File: config.mk
export PLATFORM = asap7
export DESIGN_NAME = iob2axi_wr
export DESIGN_NICKNAME = d
export VERILOG_FILES = /design/src/rtl/iob2axi_wr.sv
export SDC_FILE = /design/constraint.sdc
export NUM_CORES = 1
export LEC_CHECK = 0
export BUFFER_PORTS_ARGS = -buffer_cell BUFx2_ASAP7_75t_R
export CAP_MARGIN = 10
export CORE_MARGIN = 1.5
export CORE_UTILIZATION = 40
export CORNER = WC
export DETAILED_ROUTE_END_ITERATION = 8
export HOLD_SLACK_MARGIN = 5.0
export PLACE_DENSITY_LB_ADDON = 0.15
export SYNTH_ARGS = -nofsm -noshare
export SYNTH_HDL_FRONTEND = slang
export SYNTH_SLANG_ARGS = --single-unit
File: constraint.sdc
# times in ps, capacitances in fF
create_clock -name clk -period 373 [get_ports clk]
set_input_delay 37.3 -clock clk [delete_from_list [all_inputs] [get_ports clk]]
set_output_delay 37.3 -clock clk [all_outputs]
set_load 1 [all_outputs]
File: src/rtl/iob2axi_wr.sv
// Native-slave write stream to AXI4-Full INCR write burst bridge.
// One burst per accepted run command; status reports completion and bresp error.
module iob2axi_wr #(
  parameter int ADDR_W     = 32,
  parameter int DATA_W     = 32,
  parameter int AXI_ADDR_W = ADDR_W,
  parameter int AXI_DATA_W = DATA_W,
  parameter int AXI_ID_W   = 1
) (
  input  logic                    clk,
  input  logic                    rst,

  input  logic                    run,
  input  logic [AXI_ADDR_W-1:0]   addr,
  input  logic [7:0]              length,
  output logic                    ready,
  output logic                    error,

  input  logic                    s_valid,
  input  logic [ADDR_W-1:0]       s_addr,
  input  logic [DATA_W-1:0]       s_wdata,
  input  logic [DATA_W/8-1:0]     s_wstrb,
  output logic                    s_ready,

  output logic [AXI_ID_W-1:0]     m_axi_awid,
  output logic [AXI_ADDR_W-1:0]   m_axi_awaddr,
  output logic [7:0]              m_axi_awlen,
  output logic [2:0]              m_axi_awsize,
  output logic [1:0]              m_axi_awburst,
  output logic                    m_axi_awlock,
  output logic [3:0]              m_axi_awcache,
  output logic [2:0]              m_axi_awprot,
  output logic [3:0]              m_axi_awqos,
  output logic                    m_axi_awvalid,
  input  logic                    m_axi_awready,
  output logic [AXI_DATA_W-1:0]   m_axi_wdata,
  output logic [AXI_DATA_W/8-1:0] m_axi_wstrb,
  output logic                    m_axi_wlast,
  output logic                    m_axi_wvalid,
  input  logic                    m_axi_wready,
  input  logic [AXI_ID_W-1:0]     m_axi_bid,
  input  logic [1:0]              m_axi_bresp,
  input  logic                    m_axi_bvalid,
  output logic                    m_axi_bready
);

  localparam logic [2:0] AW_SIZE = 3'($clog2(DATA_W/8));

  typedef enum logic [1:0] {IDLE, ADDR, WRITE, RESP} state_t;

  state_t                  state_q, state_d;
  logic [7:0]              cnt_q, cnt_d;
  logic [7:0]              len_q, len_d;
  logic [AXI_ADDR_W-1:0]   addr_q, addr_d;
  logic                    ready_q, ready_d;
  logic                    error_q, error_d;
  logic                    beat_last;
  logic                    w_hs;

  // s_addr and bid carry nothing this bridge needs
  logic unused_ok;
  assign unused_ok = ^{s_addr, m_axi_bid};

  assign beat_last = (cnt_q == len_q);
  assign w_hs      = (state_q == WRITE) && s_valid && m_axi_wready;

  always_comb begin
    state_d       = state_q;
    cnt_d         = cnt_q;
    len_d         = len_q;
    addr_d        = addr_q;
    ready_d       = ready_q;
    error_d       = error_q;
    m_axi_awvalid = 1'b0;
    m_axi_wvalid  = 1'b0;
    m_axi_wlast   = 1'b0;
    m_axi_bready  = 1'b0;
    s_ready       = 1'b0;

    case (state_q)
      IDLE: begin
        if (run && ready_q) begin
          addr_d  = addr;
          len_d   = length;
          cnt_d   = '0;
          error_d = 1'b0;
          ready_d = 1'b0;
          state_d = ADDR;
        end
      end

      ADDR: begin
        m_axi_awvalid = 1'b1;
        if (m_axi_awready) begin
          state_d = WRITE;
        end
      end

      WRITE: begin
        m_axi_wvalid = s_valid;
        m_axi_wlast  = beat_last;
        s_ready      = s_valid && m_axi_wready;
        // counter parks on the final beat so a 256-beat burst never wraps
        if (w_hs) begin
          if (beat_last) begin
            state_d = RESP;
          end else begin
            cnt_d = cnt_q + 8'd1;
          end
        end
      end

      RESP: begin
        m_axi_bready = 1'b1;
        if (m_axi_bvalid) begin
          error_d = |m_axi_bresp;
          ready_d = 1'b1;
          state_d = IDLE;
        end
      end

      default: state_d = IDLE;
    endcase
  end

  always_ff @(posedge clk or posedge rst) begin
    if (rst) begin
      state_q <= IDLE;
      cnt_q   <= '0;
      len_q   <= '0;
      addr_q  <= '0;
      ready_q <= 1'b1;
      error_q <= 1'b0;
    end else begin
      state_q <= state_d;
      cnt_q   <= cnt_d;
      len_q   <= len_d;
      addr_q  <= addr_d;
      ready_q <= ready_d;
      error_q <= error_d;
    end
  end

  assign ready         = ready_q;
  assign error         = error_q;

  assign m_axi_awid    = '0;
  assign m_axi_awaddr  = addr_q;
  assign m_axi_awlen   = len_q;
  assign m_axi_awsize  = AW_SIZE;
  assign m_axi_awburst = 2'b01;
  assign m_axi_awlock  = 1'b0;
  assign m_axi_awcache = 4'd2;
  assign m_axi_awprot  = 3'd2;
  assign m_axi_awqos   = 4'd0;

  assign m_axi_wdata   = s_wdata;
  assign m_axi_wstrb   = s_wstrb;

endmodule

==> results_dict.tcl, run 1 <==
set metrics [dict create \
    worst_slack_ps -37.7 \
    cts_max_level 2 \
    skew_ps 9.64 \
    clkTransAtPathRegs_ps 66 \
    die-area_um2 178 \
    max_freq_mhz 2430 \
    initial_core_util_pct 41.6 \
    wl_per_cell_um 1.67 \
    grt_max_degree 26 \
    final.min_clock_period_ps 411 \
    grt-ovfl-total 0 \
    rows 37 \
    die_y_um 13.3 \
    viasPerCell 5.59 \
    grt_pass1_wl_um 1470 \
    place_inst 505 \
    p_per_area_nw_per_um2 11100 \
    yosys.area.top_type_share_pct 46.2 \
    yosys-top-cells-area "DFFASRHQNx1 (46%), BUFx2 (11%), OA21x2 (9.8%)" \
    cp_num_buf_inv 1 \
    vias 3192 \
    crit_chain "XNOR2x2 -> AND4x2 -> AND3x2 -> BUFx3" \
    fin_crit_sh_pct 110 \
    setup_viol 8 \
    cts.root.buffer_cell "BUFx2" \
    hold_class "in -> reg" \
    seqCellArea_um2 19.7 \
    r2r_start "cnt_q[0]" \
    violations "setup timing" \
    synth_top_area_cell "DFFASRHQNx1" \
    drive_above_1_share_pct 58.1 \
    final_cell_mix "BUFx2 (157), TIEHIx1 (56), DFFASRHQNx1 (52)" \
    tritoncts "built" \
    layoutNonFillerInstCount 571 \
    startpoint_type "flop" \
    cpPeakStageDelay_ps 111 \
    cp_max_fo 2 \
    clock_latency_ps 85 \
    drv_slew 0 \
    ant_nets 0 \
    setup.worst_path.start "m_axi_awlen[5]" \
    syn_area_um2 42.6 \
    dpl.hpwl_um 697 \
    final_common_cell "BUFx2" \
    synth-seq-area-share_pct 46.2 \
    ys_ff_latch 52 \
    rsz0062_at_grt "true" \
    syn_avg_cell_area_um2 0.131 \
    relSlewSlack_pct 53.5 \
    drv_cap 0 \
    antenna_cells 0 \
    fin_util_pct 54.9 \
    vdd_ir_drop_max_v 0.00360 \
    crit_type "reg -> out" \
    required_ps 336 \
    core_area_um2 102 \
    area_growth_pct 31.9 \
    synthDistinctLibCells 32 \
    outcome "finished, violations left" \
    grtUsageTotal_pct 6.34 \
    die_w_um 13.3 \
    first_pass_iters 3 \
    port_buffers 95 \
    cts_made_buffers 5 \
    fillers 564 \
    drtIter0Drc 23 \
    ys.warnings.count 1 \
    multi_input_area_um2 15.2 \
    critical-path-top-delay-family "flip-flops" \
    nets 616 \
    arrival_ps 373 \
    cts_buffer_depth 2 \
    drc 0 \
    syn_inst 325 \
    p_leak_nw 589 \
    grt_pass1_vias 3044 \
    worstHoldStart "m_axi_bvalid" \
    io_pins 219 \
    hold_viol_final 0 \
    worst_pin_slew_ps 149 \
    cpMaxStageDelayCell "DFFASRHQNx1" \
    wl_um 951 \
    power_uw 622 \
    place.gp.congestion 0.518 \
    clkSinkCount 52 \
    crit_path_end_kind "output pin" \
]
[tightest hold or removal path, cell delays in order]
cell and delay (ps):
BUFx2 19, BUFx2 23, INVx1 11, AO221x1 38
[cell families after synthesis]
family	synth area share (%)
AOI/OAI and AO/OA	14.6
DFF	46.2
and+or+nand+nor	17.2
other	0.205
xor gates and xnor gates	3.11
buffers and inverters	18.7
[layout make-up]
class	count	share of cell area (%)
sequential	52	35.1
multi-input combinational	144	27.0
timing repair buffer	170	23.5
tie	70	5.44
inverter	55	4.38
tap	74	3.84
clock buffer	5	0.648
clock inverter	1	0.130
[path summary, 6_finish.rpt]
check | end | slack, ps | depth (start not counted)
min in group asynchronous | m_axi_awaddr[17] | 27 | 4
worst min-delay path | state_q[0] | 11 | 4
max in group asynchronous | m_axi_awlen[3] | 208 | 5
worst min register to register | ready | 94 | 1
worst max register to register | cnt_q[7] | -37 | 6
worst max-delay path | m_axi_wlast | -38 | 4
[Yosys cell counts (all sizes together)]
cell type / number
OR2: 42
OR4: 3
AND3: 7
AO21: 3
AND4: 2
OR5: 2
AO221: 1
INV: 55
OA31: 3
AND2: 9
XNOR2: 8
AO32: 4
DFFASRHQN: 52
NOR2: 6
BUF: 72
OA21: 41
OR3: 7
TIEHI: 1
AO22: 1
NAND2: 2
OAI21: 3
TIELO: 1
[per-stage QoR]
stage | instance area, um^2 | hold slack [ps] | worst slack (ps) | TNS [ps]
after floorplan | 45.6 | 65.6 | -10.7 | -18.8
after global placement | 50.5 | 74.6 | -17.1 | -230
after detailed placement | 50.5 | 74.6 | -16.2 | -217
after CTS | 55.7 | 6.10 | -45.1 | -157
after global routing | 56.2 | 5.07 | -58.4 | -255
final | 56.2 | 11.2 | -37.7 | -146
[state kept, by name, summed over array words and instances (netlist names)]
register / flops
m_axi_awaddr: 32
ready: 1
state_q: 2
cnt_q: 8
error: 1
m_axi_awlen: 8
[metal layers]
metal  share of wire, %  vias up  track usage (%)  wire [um]
M2                   40     1672             14.3        379
M7                    0        -                0          0
M3                   43      181             11.6        412
M1                    -     1214                -          -
M5                  6.5       14             2.53         62
M6                 0.21        0            0.277          2
M4                  9.9      111             2.66         94
[timing repair]
action                                 4_1_cts  5_1_grt
hold buffers                                45        0
setup endpoints to repair                   47       17
pin swaps                                    6        7
setup buffers                               14        1
resized for setup                           16       11
endpoints found under the hold margin       62        0
[where the power goes]
| part | total, mW | switching [mW] | internal (mW) |
|---|---|---|---|
| combinational | 0.337 | 0.143 | 0.194 |
| sequential | 0.235 | 0.0262 | 0.208 |
| clock | 0.0494 | 0.0376 | 0.0118 |
(Power assumes the default switching activity.)
==> run 2, diff against run 1 <==
--- a/config.mk
+++ b/config.mk
@@ -6,4 +6,5 @@
 export NUM_CORES = 1
 export LEC_CHECK = 0
+export ABC_CLOCK_PERIOD_IN_PS = 373
 export BUFFER_PORTS_ARGS = -buffer_cell BUFx2_ASAP7_75t_R
 export CAP_MARGIN = 10
==> constraint.sdc (replaced) <==
# times in ps, capacitances in fF
create_clock -name clk -period 373 [get_ports clk]
set_input_delay 37.3 -clock clk [delete_from_list [all_inputs] [get_ports clk]]
set_output_delay 37.3 -clock clk [all_outputs]
set_load 2 [all_outputs]
==> results_dict.tcl, run 2 (same netlist as run 1, synthesis figures left out) <==
set metrics [dict create \
    outcome "finished, violations left" \
    violations "setup timing" \
    hold_ws_ps 21.0 \
    drv_cap 0 \
    cpMaxStageDelayCell "DFFASRHQNx1" \
    grt_pass1_vias 2985 \
    p_comb_share_pct 56.7 \
    nets 624 \
    place_inst 506 \
    startpoint_type "flop" \
    relSlewSlack_pct 61.6 \
    core_area_um2 102 \
    vdd_ir_drop_max_v 0.00417 \
    area_growth_pct 33.7 \
    switching_share_pct 35.6 \
    drtIter0Drc 62 \
    initial_core_util_pct 41.6 \
    hold_viol_final 0 \
    crit_type "reg -> out" \
    p_leak_nw 611 \
    skew_ps 9.04 \
    cts_made_buffers 5 \
    critical-path-top-delay-family "flip-flops" \
    drv_slew 0 \
    setup_viol 9 \
    io_pins 219 \
    wl_per_cell_um 1.69 \
    highest_layer "M6" \
    crit_chain "XNOR2x2 -> AND4x2 -> AND3x4 -> BUFx6f" \
    drive_above_1_share_pct 59.0 \
    cts.root.buffer_cell "BUFx2" \
    power_frac_clock_pct 7.6 \
    final_common_cell "BUFx2" \
    viasPerCell 5.54 \
    ant_nets 0 \
    clkTransAtPathRegs_ps 67 \
    cp_max_fo 3 \
    cp_num_buf_inv 1 \
    cts_max_level 2 \
    largest_register_ffs 32 \
    final_cell_mix "BUFx2 (164), TIEHIx1 (56), DFFASRHQNx1 (52)" \
    rsz0062_at_grt "true" \
    die-area_um2 178 \
    wl_m2_um 380 \
    worst_slack_ps -47.3 \
    crit_path_end_kind "output pin" \
    first_pass_iters 2 \
    p_per_area_nw_per_um2 11500 \
    tritoncts "built" \
    wl_m3_um 426 \
    pwr-share-seq_pct 35.8 \
    grt_pass1_wl_um 1460 \
    place.gp.congestion 0.518 \
    die_y_um 13.3 \
    required_ps 336 \
    dpl.hpwl_um 707 \
    p_int_uw 422 \
    grt-ovfl-total 0 \
    max_freq_mhz 2380 \
    grt_max_degree 42 \
    fillers 583 \
    wl_um 981 \
    port_buffers 95 \
    worst_pin_slew_ps 123 \
    drc 0 \
    clock_latency_ps 85 \
    fin_util_pct 55.6 \
    power_uw 655 \
    hold_class "in -> reg" \
    die_w_um 13.3 \
    placed_area_um2 50.5 \
    final.min_clock_period_ps 420 \
    grtUsageTotal_pct 6.30 \
    design_area_um2 57.0 \
    wl_m4_um 103 \
    cts_buffer_depth 2 \
    vias 3206 \
    p_switching_uw 233 \
    clkSinkCount 52 \
    layoutNonFillerInstCount 579 \
    arrival_ps 383 \
    fin_crit_sh_pct 113 \
    antenna_cells 0 \
    cpPeakStageDelay_ps 121 \
    rows 37 \
]
-- run 2: cell types whose count changed in the layout (fill, tap and decap cells not counted), sizes merged --
cell  before  now
BUF      175  183
-- run 2: worst reg2reg max path: cells and delay by family, from the launching register on --
kind | cells | stage delay [ps]
and+or+nand+nor | 3 | 131
AOI/OAI and AO/OA | 1 | 39
xor gates and xnor gates | 1 | 53
buffers and inverters | 1 | 37
DFF | 1 | 121
-- run 2: layout make-up --
type / count / area, um^2 / area share [%]
sequential: 52 / 19.7 / 34.6
multi-input combinational: 144 / 15.3 / 26.8
timing repair buffer: 178 / 13.9 / 24.4
tie: 70 / 3.06 / 5.37
inverter: 55 / 2.46 / 4.32
tap: 74 / 2.16 / 3.79
clock buffer: 5 / 0.365 / 0.639
clock inverter: 1 / 0.0729 / 0.128
-- run 2: metal layers --
metal  global-route usage, %  vias up
M4                      3.06      103
M6                     0.347        0
M1                         -     1230
M2                      13.6     1649
M7                         0        -
M5                      2.85       18
M3                      11.4      206
-- run 2: repair_timing --
item                                    4_1_cts  5_1_grt
endpoints found under the setup margin       35       48
setup buffers                                 7        9
hold buffers                                 48        1
pin swaps                                     4        5
hold endpoints to repair                     54        1
gates cloned                                  0        2
resized for setup                            11       21
-- run 2: worst paths after layout --
| kind | to | start | cells past startpoint | slack (ps) |
|---|---|---|---|---|
| max in group asynchronous | m_axi_awlen[5] | rst | 6 | 222 |
| worst min-delay path | m_axi_awlen[3] | length[3] | 4 | 21 |
| worst max-delay path | m_axi_wlast | cnt_q[4] | 4 | -47 |
| worst min register to register | m_axi_awaddr[19] | m_axi_awaddr[19] | 2 | 103 |
| min in group asynchronous | cnt_q[0] | rst | 5 | 25 |
| worst max register to register | cnt_q[3] | cnt_q[4] | 6 | -34 |
-- run 2: per-stage QoR --
step | setup TNS, ps | worst slack [ps]
after floorplan | -28.0 | -10.7
after global placement | 0 | 3.57
after detailed placement | 0 | 3.83
after CTS | -228 | -59.8
after global routing | -366 | -67.7
final | -241 | -47.3
-- run 2: power groups by stage --
stage               Clock [mW]  Combinational (mW)  Sequential [mW]
finish                  0.0496               0.371            0.235
global route            0.0560               0.391            0.238
CTS                     0.0521               0.351            0.236
detailed placement           0               0.331            0.240
global placement             0               0.330            0.240
floorplan                    0               0.257            0.237
==> run 3, diff against run 2 <==
- CORE_ASPECT_RATIO: not set -> 0.6
==> results_dict.tcl, run 3 (same netlist as run 1, synthesis figures left out) <==
set metrics [dict create \
    clkSinkCount 52 \
    tritoncts "built" \
    violations "setup timing" \
    required_ps 336 \
    crit_path_end "m_axi_wlast" \
    wl_per_cell_um 1.72 \
    placed_area_um2 50.3 \
    fin_crit_sh_pct 111 \
    cp_num_buf_inv 1 \
    rsz0062_at_grt "true" \
    worst_pin_slew_ps 173 \
    clock_latency_ps 86 \
    largest_register_ffs 32 \
    grt-ovfl-total 0 \
    core_area_um2 104 \
    crit_path_end_kind "output pin" \
    power_uw 682 \
    wl_m3_um 373 \
    viasPerCell 5.73 \
    drtIter0Drc 30 \
    setup_viol 9 \
    drv_slew 0 \
    fin_tns_setup_ps -271 \
    final_common_cell "BUFx2" \
    vias 3191 \
    io_pins 219 \
    hold_viol_final 0 \
    cts_buffer_depth 2 \
    die_y_um 11.0 \
    wl_m4_um 117 \
    cts.root.buffer_cell "BUFx4" \
    cts_made_buffers 5 \
    critical-path-top-delay-family "flip-flops" \
    drv_cap 0 \
    die-area_um2 180 \
    r2r_cells 7 \
    drc 0 \
    r2r_start "cnt_q[7]" \
    worst_slack_ps -42.0 \
    cp.depth 4 \
    arrival_ps 378 \
    hold_class "in -> async" \
    first_pass_iters 2 \
    design_area_um2 56.3 \
    r2r_end "cnt_q[4]" \
    setup.worst_path.start "cnt_q[6]" \
    vdd_ir_drop_max_v 0.00264 \
    fin_util_pct 54.1 \
    crit_chain "XNOR2x2 -> AND4x2 -> AND3x4 -> BUFx6f" \
    area_growth_pct 32.1 \
    dpl.hpwl_um 720 \
    die_w_um 16.3 \
    grt_max_degree 30 \
    port_buffers 95 \
    clkTransAtPathRegs_ps 45 \
    final.min_clock_period_ps 415 \
    cts_max_level 2 \
    grt_pass1_wl_um 1490 \
    crit_type "reg -> out" \
    r2r_setup_slack_ps -38 \
    place.gp.congestion 0.541 \
    initial_core_util_pct 41.0 \
    startpoint_type "flop" \
    rows 29 \
    skew_ps 6.01 \
    final_cell_mix "BUFx2 (151), TIEHIx1 (56), DFFASRHQNx1 (52)" \
    outcome "finished, violations left" \
    nets 616 \
    cp_max_fo 2 \
    ant_nets 0 \
    p_leak_nw 602 \
    relSlewSlack_pct 45.9 \
    cpPeakStageDelay_ps 113 \
    grtUsageTotal_pct 6.40 \
    cpMaxStageDelayCell "DFFASRHQNx1" \
    p_per_area_nw_per_um2 12100 \
    drive_above_1_share_pct 58.3 \
    wl_m2_um 399 \
    grt_pass1_vias 3093 \
    max_freq_mhz 2410 \
    wl_um 959 \
    antenna_cells 0 \
]
-- run 3: worst min path at each step --
| stage | slack [ps] | end | cells past startpoint | startpoint |
|---|---|---|---|---|
| after floorplan | 66 | state_q[0] | 2 | m_axi_bvalid |
| after global placement | 75 | m_axi_wdata[12] | 0 | s_wdata[12] |
| after detailed placement | 75 | m_axi_wdata[12] | 0 | s_wdata[12] |
| after CTS | 10 | error | 3 | m_axi_bresp[0] |
| after global routing | 8 | error | 3 | m_axi_bresp[0] |
| final | 10 | m_axi_awaddr[12] | 3 | rst |
-- run 3: repair_timing --
action / 4_1_cts / 5_1_grt
pin swaps: 6 / 9
hold buffers: 43 / 0
resized for setup: 9 / 18
setup buffers: 13 / 1
gates cloned: 0 / 0
endpoints found under the hold margin: 64 / 0
setup endpoints to repair: 6 / 44
-- run 3: worst register-to-register path, delay by kind of cell, from the launching register on --
family | cells | stage delay (ps)
xor gates and xnor gates | 1 | 52
buffers and inverters | 2 | 57
DFF | 1 | 109
and+or+nand+nor | 2 | 94
AOI/OAI and AO/OA | 2 | 75
-- run 3: layout make-up --
type	count	area [um^2]
inverter	55	2.46
clock inverter	1	0.117
timing repair buffer	170	13.2
tie	70	3.06
tap	58	1.69
multi-input combinational	144	15.2
fill	598	47.7
clock buffer	7	0.889
sequential	52	19.7
-- run 3: metrics by stage --
step / instances / hold WS [ps] / setup slack, ps
detailed placement: 492 / 74.6 / -4.08
floorplan: 393 / 65.6 / -10.7
global placement: 492 / 74.6 / -2.10
global route: 557 / 7.78 / -54.5
CTS: 556 / 9.90 / -50.5
finish: 557 / 10.4 / -42.0
-- run 3: routing by layer --
layer  GRT usage (%)  part of all wire (%)  vias to the layer above
M7                 0                     0                        -
M5              2.62                   6.8                       16
M1                 -                     -                     1215
M2              14.5                    42                     1664
M6             0.280                  0.21                        0
M3              10.5                    39                      177
M4              4.05                    12                      119
-- run 3: power breakdown --
part / internal, mW / total (mW) / switching, mW
Clock: 0.0366 / 0.0793 / 0.0427
Sequential: 0.209 / 0.235 / 0.0266
Combinational: 0.199 / 0.367 / 0.168
